### src/rtl/mem_access_unit_pkg.sv
// Shared types for the memory stage: the execute-stage bundle, the access FSM states and lane helpers.
package mem_access_unit_pkg;

    localparam int ALU_DATA_W = 16;
    localparam int ALU_ADDR_W = 16;

    typedef struct packed {
        logic [1:0]            mem_read;
        logic [1:0]            mem_write;
        logic [ALU_ADDR_W-1:0] mem_addr;
        logic [ALU_DATA_W-1:0] data_out;
        logic [3:0]            rd;
        logic                  reg_write;
    } alu_signals;

    typedef enum logic [1:0] {IDLE, BEAT0, BEAT1} mem_state_e;

    // Bit position of the low end of byte lane 'lane' within a data_w-wide word.
    function automatic int lane_lsb(input int lane, input int data_w, input logic big);
        return big ? (data_w - 8 - 8 * lane) : (8 * lane);
    endfunction

    // Byte-enable for one lane: one-hot for bytes, full for unsplit words, upper/lower part per beat when split.
    function automatic logic lane_en(input int lane, input int off, input logic word,
                                     input logic split, input logic beat);
        if (!word)  return lane == off;
        if (!split) return 1'b1;
        return beat ? (lane < off) : (lane >= off);
    endfunction

endpackage

### src/rtl/mem_lane_align.sv
// Combinational lane steering: byte select/extend, store replicate/rotate, byte enables, split-read merge.
module mem_lane_align
    import mem_access_unit_pkg::*;
#(
    parameter int DATA_W     = 16,
    parameter bit BIG_ENDIAN = 1'b1,
    localparam int BYTES     = DATA_W / 8,
    localparam int LG        = $clog2(BYTES)
) (
    input  logic              is_word,
    input  logic              split,
    input  logic              beat,
    input  logic [LG-1:0]     offset,
    input  logic [DATA_W-1:0] wr_data,
    input  logic [DATA_W-1:0] rd_data,
    input  logic [DATA_W-1:0] stage,
    output logic [BYTES-1:0]  be,
    output logic [DATA_W-1:0] wdata,
    output logic [DATA_W-1:0] rdata
);

    logic [DATA_W-1:0] merged;
    logic [DATA_W-1:0] byte_rd;
    int                off;
    int                src;

    always_comb begin
        be      = '0;
        wdata   = wr_data;
        merged  = '0;
        byte_rd = '0;
        off     = int'(offset);
        src     = 0;
        for (int l = 0; l < BYTES; l++) begin
            be[l] = lane_en(l, off, is_word, split, beat);
            if (!is_word)
                wdata[lane_lsb(l, DATA_W, BIG_ENDIAN) +: 8] = wr_data[7:0];
            else if (split)
                wdata[lane_lsb(l, DATA_W, BIG_ENDIAN) +: 8] =
                    wr_data[lane_lsb((l + BYTES - off) % BYTES, DATA_W, BIG_ENDIAN) +: 8];
            // Word byte l sits at lane l+off: in the staged first beat, or wrapped into the second.
            src = l + off;
            if (src < BYTES)
                merged[lane_lsb(l, DATA_W, BIG_ENDIAN) +: 8] = stage[lane_lsb(src, DATA_W, BIG_ENDIAN) +: 8];
            else
                merged[lane_lsb(l, DATA_W, BIG_ENDIAN) +: 8] = rd_data[lane_lsb(src - BYTES, DATA_W, BIG_ENDIAN) +: 8];
        end
        byte_rd[7:0] = rd_data[lane_lsb(off, DATA_W, BIG_ENDIAN) +: 8];
        rdata = !is_word ? byte_rd : (split ? merged : rd_data);
    end

endmodule

### src/rtl/mem_access_unit.sv
// Memory stage: non-memory ops pass in 1 cycle; loads/stores take 1 + one per beat + bus waits, stall_o held meanwhile.
// Optional MEM_UNALIGNED_EN splits misaligned words into two beats; otherwise they run aligned and flag misalign_o.
module mem_access_unit
    import mem_access_unit_pkg::*;
#(
    parameter int DATA_W     = ALU_DATA_W,
    parameter int ADDR_W     = ALU_ADDR_W,
    parameter bit BIG_ENDIAN = 1'b1
) (
    input  logic                 clk,
    input  logic                 rst,
    input  logic                 en,
    input  alu_signals           ctrl_i,
    output logic [ADDR_W-1:0]    mem_addr_o,
    output logic                 mem_re_o,
    output logic                 mem_we_o,
    output logic [DATA_W/8-1:0]  mem_be_o,
    output logic [DATA_W-1:0]    mem_data_o,
    input  logic [DATA_W-1:0]    mem_data_i,
    input  logic                 mem_ready_i,
    output logic                 stall_o,
    output alu_signals           ctrl_o,
    output logic                 valid_o,
    output logic                 misalign_o
);

    localparam int BYTES = DATA_W / 8;
    localparam int LG    = $clog2(BYTES);

    mem_state_e        state, state_nxt;
    alu_signals        req, result;
    logic              ctrl_mem, req_read, req_word, req_misal, split, complete;
    logic [LG-1:0]     offset;
    logic [ADDR_W-1:0] base;
    logic [DATA_W-1:0] stage, lane_wdata, lane_rdata;
    logic [BYTES-1:0]  lane_be;

    assign ctrl_mem  = ctrl_i.mem_read[0] | ctrl_i.mem_write[0];
    assign req_read  = req.mem_read[0];
    assign req_word  = req_read ? req.mem_read[1] : req.mem_write[1];
    assign offset    = req.mem_addr[LG-1:0];
    assign base      = {req.mem_addr[ADDR_W-1:LG], {LG{1'b0}}};
    assign req_misal = req_word && (offset != '0);
    assign complete  = mem_ready_i && ((state == BEAT0 && !split) || state == BEAT1);

`ifdef MEM_UNALIGNED_EN
    assign split = req_misal;

    always_ff @(posedge clk or posedge rst) begin
        if (rst)
            stage <= '0;
        else if (state == BEAT0 && mem_ready_i && split)
            stage <= mem_data_i;
    end
`else
    assign split = 1'b0;
    assign stage = '0;
`endif

    mem_lane_align #(.DATA_W(DATA_W), .BIG_ENDIAN(BIG_ENDIAN)) u_align (
        .is_word (req_word),
        .split   (split),
        .beat    (state == BEAT1),
        .offset  (offset),
        .wr_data (req.data_out),
        .rd_data (mem_data_i),
        .stage   (stage),
        .be      (lane_be),
        .wdata   (lane_wdata),
        .rdata   (lane_rdata)
    );

    always_ff @(posedge clk or posedge rst) begin
        if (rst)
            state <= IDLE;
        else
            state <= state_nxt;
    end

    always_comb begin
        state_nxt = state;
        case (state)
            IDLE:  if (en && ctrl_mem) state_nxt = BEAT0;
            BEAT0: if (mem_ready_i)    state_nxt = split ? BEAT1 : IDLE;
`ifdef MEM_UNALIGNED_EN
            BEAT1: if (mem_ready_i)    state_nxt = IDLE;
`endif
            default:                   state_nxt = IDLE;
        endcase
    end

    // Bus side decodes only registered state and request, so a reset drops the request at once.
    always_comb begin
        mem_re_o   = 1'b0;
        mem_we_o   = 1'b0;
        mem_addr_o = '0;
        mem_be_o   = '0;
        mem_data_o = '0;
        stall_o    = (state != IDLE);
        if (state != IDLE) begin
            mem_re_o   = req_read;
            mem_we_o   = !req_read && req.mem_write[0];
            mem_addr_o = (state == BEAT1) ? base + ADDR_W'(BYTES) : base;
            mem_be_o   = lane_be;
            mem_data_o = req_read ? '0 : lane_wdata;
        end
        result = req;
        if (req_read)
            result.data_out = lane_rdata;
    end

    always_ff @(posedge clk or posedge rst) begin
        if (rst) begin
            req        <= '0;
            ctrl_o     <= '0;
            valid_o    <= 1'b0;
            misalign_o <= 1'b0;
        end else begin
            valid_o    <= 1'b0;
            misalign_o <= 1'b0;
            if (state == IDLE && en) begin
                if (ctrl_mem) begin
                    req <= ctrl_i;
                end else begin
                    ctrl_o  <= ctrl_i;
                    valid_o <= 1'b1;
                end
            end else if (complete) begin
                ctrl_o     <= result;
                valid_o    <= 1'b1;
                misalign_o <= req_misal & ~split;
            end
        end
    end

endmodule

### config.mk
export PLATFORM = asap7
export DESIGN_NAME = mem_access_unit
export DESIGN_NICKNAME = d
export VERILOG_FILES = /design/src/rtl/mem_access_unit_pkg.sv /design/src/rtl/mem_lane_align.sv /design/src/rtl/mem_access_unit.sv
export SDC_FILE = /design/constraint.sdc
export NUM_CORES = 1
export LEC_CHECK = 0
export BUFFER_PORTS_ARGS = -buffer_cell BUFx2_ASAP7_75t_R
export CORE_UTILIZATION = 35
export CORNER = BC
export DETAILED_ROUTE_END_ITERATION = 10
export PLACE_DENSITY = 0.68
export SYNTH_ARGS = -nofsm -noshare
export SYNTH_HDL_FRONTEND = slang
export SYNTH_HIERARCHICAL = 1
export SYNTH_MINIMUM_KEEP_SIZE = 0
export SYNTH_SLANG_ARGS = --single-unit
### constraint.sdc
# times in ps, capacitances in fF
create_clock -name clk -period 350 [get_ports clk]
set_input_delay 0 -clock clk [delete_from_list [all_inputs] [get_ports clk]]
set_output_delay 0 -clock clk [all_outputs]
set_load 0.5 [all_outputs]
==> reports/results.ini, run 1 <==
[yosys]
ys_seq_area_frac=0.402
ys_warn_count=33
synthesized_area_divided_by_synthesized_cell_count_um2=0.135
synth_area_leaders=DFFASRHQNx1_ASAP7_75t_R 40%, NAND2x1_ASAP7_75t_R 7.3%, OA211x2_ASAP7_75t_R 5.7%
post_synth_instance_area_um2=80.1
synth.ff_latch_count=85
synthDominantAreaCellType=DFFASRHQNx1_ASAP7_75t_R
synthesis.instances=591
yosysTopAreaCellShare=0.402
synth_cell_types=31

[timing]
worst_clock_skew_on_the_final_layout_ps=4.11
finalHoldViolations=0
timing.final.max_slew_violations=0
timing.fmax_mhz=3450
period_needed_ps=290
whs_ps=10.3
max_slew.worst_pin.slew_ps=216
final-setup-viol-count=0
relSlewSlack=0.326
final.period_utilization=0.828
setup_repair_after_global_routing_missed_its_margin=false
tns_ps=0

[grt]
use_m3=0.165
via_count_of_the_first_global_routing_pass=6495
use_m4=0.0201
use_m2=0.194
globalRouteTotalUtil=0.0834
first_pass_grt_wire_length_um=3220
pin_count_of_the_biggest_net_entering_global_routing=63
grt.busiest_layer=M2
grt_remaining_overflow=0

[setup_path]
worstReg2RegStart=state[0]$_DFFE_PP0P_
worstSetupStartpoint=req[39]$_DFFE_PP0P_
worst-r2r-cell-count=8
reg2reg_to=ctrl_o[29]$_DFFE_PP0P_
crit_path_start_kind=register
cp_data_required_time_ps=350
critPathMaxFanout=31
worst_ep_arrival_time_ps=290
crit_path_end_kind=primary output
crit_path_kind=register to primary output
regToRegSetupSlack_ps=74

[floorplan]
start_util=0.358
die_width_um=17.1
placementRows=55
core_area_um2=224
top_level_pins=141
die_area_um2=293
die_height_um=17.1

[routing]
initialDrtViolationCount=143
finalWirelength_um=2050
num_vias=6916
wl_m2_um=830
m3_length_um=969
wire_per_inst_um=1.85
drtAntennaViolNets=0
m4_wirelength_um=154
dr.pass1.iters=5
avgViaCountPerCell=6.25
drc_errors=0

[status]
status=complete, no violations

[cts]
clkLatencyLatePin_ps=50
cts.hold.buffers_added=174
clk_path_buf_depth=2
clk_root_buffer_cell=BUFx4_ASAP7_75t_R
tritoncts=built
htreeDepth=3
cts_setup_buffers=0
cts-buffers-inserted=9
cts.clk_slew.worst_paths_ps=25
cts_num_sinks=85
post_cts_resized=0

[placement]
place.gp.congestion=0.542
placement.io_buffers=139
placed_cells_incl_taps=917
detailed_place_hpwl_um=1400

[worst_hold_path]
hold_start=ctrl_i[34]
holdCritPathClass=input pin to register
min_delay_path_depth=6
min_delay_worst_endpoint=base[13]$_DFFE_PP0P_

[layout]
finalNonFillerCells=1107
layout_commonest_cell=BUFx2_ASAP7_75t_R
syn_to_final_growth_pct=38.0
drive_gt1_frac=0.538
mostFrequentLayoutCells=314 x BUFx2_ASAP7_75t_R, 85 x DFFASRHQNx1_ASAP7_75t_R, 85 x TIEHIx1_ASAP7_75t_R, 67 x NAND2x1_ASAP7_75t_R, 63 x INVx1_ASAP7_75t_R
nets=1053
antennaDiodeCount=0

[power]
ratio_of_total_power_to_cell_area_nw_per_um2=14500
power.leakage_uw=0.0556
peak_vdd_ir_mv=3.58

[job]
maxCapViolCount=0

## synthesized netlist by cell type
cell / number
AND2x2_ASAP7_75t_R: 35
AND2x4_ASAP7_75t_R: 2
AND3x1_ASAP7_75t_R: 18
AND4x1_ASAP7_75t_R: 9
AO21x1_ASAP7_75t_R: 41
AO21x2_ASAP7_75t_R: 18
AO221x1_ASAP7_75t_R: 16
AO31x2_ASAP7_75t_R: 16
AO32x1_ASAP7_75t_R: 2
AOI21x1_ASAP7_75t_R: 4
BUFx12f_ASAP7_75t_R: 1
BUFx2_ASAP7_75t_R: 32
BUFx3_ASAP7_75t_R: 5
BUFx4f_ASAP7_75t_R: 3
BUFx6f_ASAP7_75t_R: 7
DFFASRHQNx1_ASAP7_75t_R: 85
INVx1_ASAP7_75t_R: 64
INVx2_ASAP7_75t_R: 3
INVx4_ASAP7_75t_R: 1
NAND2x1_ASAP7_75t_R: 67
NAND2x2_ASAP7_75t_R: 3
NOR2x1_ASAP7_75t_R: 33
OA211x2_ASAP7_75t_R: 39
OA21x2_ASAP7_75t_R: 43
OA22x2_ASAP7_75t_R: 7
OAI21x1_ASAP7_75t_R: 1
OR2x2_ASAP7_75t_R: 25
OR3x1_ASAP7_75t_R: 8
OR3x2_ASAP7_75t_R: 1
TIEHIx1_ASAP7_75t_R: 1
TIELOx1_ASAP7_75t_R: 1
## critical path, stage by stage (launching register included)
cell,delay (ps)
DFFASRHQNx1_ASAP7_75t_R,60
INVx1_ASAP7_75t_R,10
BUFx3_ASAP7_75t_R,23
AOI21x1_ASAP7_75t_R,16
BUFx3_ASAP7_75t_R,34
OA21x2_ASAP7_75t_R,30
AND2x2_ASAP7_75t_R,18
AO21x2_ASAP7_75t_R,12
AND3x1_ASAP7_75t_R,18
BUFx2_ASAP7_75t_R,14
## state kept, by name, indices dropped and copies added (netlist names)
name        count
ctrl_o         41
req            25
base           15
misalign_o      1
offset          1
state           1
valid_o         1
## metal layers
| metal | vias to the layer above | part of all wire |
|---|---|---|
| M5 | 0 | 0.046 |
| M4 | 102 | 0.075 |
| M2 | 3741 | 0.41 |
| M3 | 397 | 0.47 |
| M6 | 0 | 0 |
| M1 | 2676 | - |
| M7 | - | 0 |
## area by class of cell
| class | instances | area [µm²] |
|---|---|---|
| fill | 1234 | 113 |
| multi-input combinational | 388 | 40.3 |
| sequential | 85 | 32.2 |
| timing repair buffer | 326 | 24.2 |
| tie | 114 | 4.99 |
| tap | 110 | 3.21 |
| inverter | 68 | 3.08 |
| clock inverter | 6 | 1.52 |
| clock buffer | 10 | 0.991 |
## through the flow
step / total power [µW] / setup slack, ps / cell area [µm²] / util
finish: 1610 / 60.1 / 110 / 0.494
global route: 1670 / 48.3 / 110 / 0.494
CTS: 1610 / 59.5 / 110 / 0.494
detailed placement: 1300 / 80.9 / 95.3 / 0.426
global placement: 1290 / 81.3 / 95.3 / 0.426
floorplan: 1130 / 96.1 / 85.0 / -
## worst max-delay path by stage
| stage | to | slack, ps | depth (start not counted) |
|---|---|---|---|
| floorplan | ctrl_o[5]$_DFFE_PP0P_ | 96 | 11 |
| global placement | ctrl_o[29]$_DFFE_PP0P_ | 81 | 8 |
| detailed placement | ctrl_o[29]$_DFFE_PP0P_ | 81 | 8 |
| CTS | mem_data_o[11] | 60 | 9 |
| global route | mem_data_o[8] | 48 | 9 |
| finish | mem_data_o[8] | 60 | 9 |
## report_power, final
part           switching (µW)  internal, µW
Sequential               77.7           481
Clock                     157          83.5
Combinational             352           455
Total                     586          1020
## logic make-up (layout without fill, tap and decap cells)
kind of cell / count (synthesis) / count (layout) / share of synthesized area
AND/OR/NAND/NOR: 201 / 201 / 0.225
other: 2 / 114 / 0.00109
AO/OA/AOI/OAI: 187 / 187 / 0.278
buffers and inverters: 116 / 410 / 0.0932
flip-flops: 85 / 85 / 0.402
Power figures use the tool's default switching activity.
==> run 2, diff against run 1 <==
==> constraint.sdc (replaced) <==
# times in ps, capacitances in fF
create_clock -name clk -period 280 [get_ports clk]
set_input_delay 0 -clock clk [delete_from_list [all_inputs] [get_ports clk]]
set_output_delay 0 -clock clk [all_outputs]
set_load 0.5 [all_outputs]
==> run 2 against run 1 <==
- global-route usage increased by 0.11 points
- clock skew decreased by 0.84 ps
- first-iteration DRC count increased by 38%
- critical path type unchanged
==> reports/results.ini, run 2 (synthesis results as in run 1) <==
[routing]
top_signal_layer_used=M5
wl_m2_um=816  ; -1.7%
initialDrtViolationCount=197  ; +38%
avgViaCountPerCell=6.25  ; +0.12%
num_vias=6949  ; +0.48%
m3_length_um=1010  ; +4.3%
wire_per_inst_um=1.87  ; +1.1%
drc_errors=0  ; unchanged
m4_wirelength_um=162  ; +5.2%
dr.pass1.iters=5  ; unchanged
finalWirelength_um=2080  ; +1.5%
drtAntennaViolNets=0  ; unchanged

[timing]
period_needed_ps=270
final.period_utilization=0.966
timing.final.max_slew_violations=0  ; unchanged
worst_clock_skew_on_the_final_layout_ps=3.26  ; -0.845 ps
setup_repair_after_global_routing_missed_its_margin=false
tns_ps=0  ; unchanged
final-setup-viol-count=0  ; unchanged
relSlewSlack=0.594  ; +0.268
timing.fmax_mhz=3700
finalHoldViolations=0  ; unchanged
max_slew.worst_pin.slew_ps=130  ; -85.9 ps

[floorplan]
top_level_pins=141  ; unchanged
core_area_um2=224  ; unchanged
die_width_um=17.1  ; unchanged
start_util=0.358  ; unchanged
placementRows=55  ; unchanged
die_area_um2=293  ; unchanged
die_height_um=17.1  ; unchanged

[job]
maxCapViolCount=0  ; unchanged

[layout]
syn_to_final_growth_pct=38.1  ; about the same
drive_gt1_frac=0.539  ; +0.00185
fill_cells=1216  ; -1.5%
finalNonFillerCells=1111  ; +0.36%
nets=1057  ; +0.38%
mostFrequentLayoutCells=314 x BUFx2_ASAP7_75t_R, 85 x DFFASRHQNx1_ASAP7_75t_R, 85 x TIEHIx1_ASAP7_75t_R, 67 x NAND2x1_ASAP7_75t_R, 63 x INVx1_ASAP7_75t_R
layout_commonest_cell=BUFx2_ASAP7_75t_R
largest_register=ctrl_o
final_util=0.494  ; about the same
number_of_flip_flops_under_the_largest_register_name=41  ; unchanged
antennaDiodeCount=0  ; unchanged

[power]
ratio_of_total_power_to_cell_area_nw_per_um2=18200  ; +25%
peak_vdd_ir_mv=4.17  ; +17%
power.leakage_uw=0.0560  ; +0.75%
design_power_total_uw=2010  ; +25%

[cts]
htreeDepth=3  ; unchanged
post_cts_resized=0  ; unchanged
cts_num_sinks=85  ; unchanged
clkLatencyLatePin_ps=50  ; about the same
clk_path_buf_depth=2  ; unchanged
tritoncts=built
cts.clk_slew.worst_paths_ps=22  ; -2 ps
clk_root_buffer_cell=BUFx4_ASAP7_75t_R
cts_setup_buffers=0  ; unchanged
cts.hold.buffers_added=174  ; unchanged
cts-buffers-inserted=9  ; unchanged

[grt]
globalRouteTotalUtil=0.0845  ; +0.00111
pin_count_of_the_biggest_net_entering_global_routing=58  ; -7.9%
first_pass_grt_wire_length_um=3230  ; +0.59%
grt_remaining_overflow=0  ; unchanged
via_count_of_the_first_global_routing_pass=6624  ; +2.0%

[setup_path]
critical_path.cell_chain=AND2x2, AOI21x1, BUFx6f, OA21x2, AND2x2, AO21x2, AND3x1, BUFx2
critPathMaxFanout=31  ; unchanged
crit_path_start_kind=register
cp_data_required_time_ps=280  ; -70 ps
crit_path_end_kind=primary output
slowest_delay_ps=61  ; about the same
worst_ep_arrival_time_ps=270  ; -20 ps
cp_common_cell=AND2x2_ASAP7_75t_R
crit_path_kind=register to primary output
critical-path-slowest-cell=DFFASRHQNx1_ASAP7_75t_R

[status]
status=complete, no violations

[placement]
placed_cells_incl_taps=920  ; +0.33%
detailed_place_hpwl_um=1420  ; +1.4%
place.gp.congestion=0.563  ; +4.0%
placement.io_buffers=139  ; unchanged

[worst_hold_path]
holdCritPathClass=input pin to async pin

[run 2: cell types whose count changed in the layout (fill, tap and decap cells not counted), sizes merged]
cell / delta
BUF: +4
CKINVDC: -2
INV: +2
[run 2: path summary, 6_finish.rpt]
check,start,end,slack (ps),depth (start not counted)
setup / recovery,req[39]$_DFFE_PP0P_,mem_data_o[9],10,8
hold / removal,rst,ctrl_o[6]$_DFFE_PP0P_,7,6
setup reg to reg,state[0]$_DFFE_PP0P_,req[8]$_DFFE_PP0P_,25,5
hold reg to reg,ctrl_o[37]$_DFFE_PP0P_,ctrl_o[37]$_DFFE_PP0P_,47,2
max in group asynchronous,rst,req[0]$_DFFE_PP0P_,245,6
min in group clk,ctrl_i[26],base[5]$_DFFE_PP0P_,10,6
[run 2: area by class of cell]
type | instances | area [µm²] | area share
Tie cell | 114 | 4.99 | 0.0451
Clock buffer | 10 | 1.09 | 0.00989
Inverter | 68 | 3.08 | 0.0278
Clock inverter | 6 | 1.05 | 0.00949
Timing Repair Buffer | 330 | 24.6 | 0.223
Multi-Input combinational cell | 388 | 40.3 | 0.364
Sequential cell | 85 | 32.2 | 0.291
Tap cell | 110 | 3.21 | 0.0290
[run 2: per-stage QoR]
step | cell area, µm² | setup WS, ps | hold slack [ps]
6_report | 111 | 9.65 | 6.51
5_1_grt | 111 | 0.289 | 6.83
4_1_cts | 110 | 12.4 | 0.160
3_5_place_dp | 95.7 | 43.2 | 9.70
3_3_place_gp | 95.7 | 47.0 | 9.54
2_1_floorplan | 85.0 | 26.1 | -4.34
[run 2: per-layer routing]
metal | GRT usage | up-vias
M1 | - | 2684
M2 | 0.194 | 3758
M3 | 0.170 | 400
M4 | 0.0210 | 107
M5 | 0.0281 | 0
M6 | 0 | 0
M7 | 0 | -
[run 2: report_power, final]
group          internal, µW  switching (µW)
Combinational           572             437
Sequential              601             100
Clock                   112             189
[run 2: critical path: cells and delay by family (launching register included)]
family / cells / cell delay, ps
flip-flops: 1 / 61
AO/OA/AOI/OAI: 3 / 54
buffers and inverters: 2 / 37
AND/OR/NAND/NOR: 3 / 61
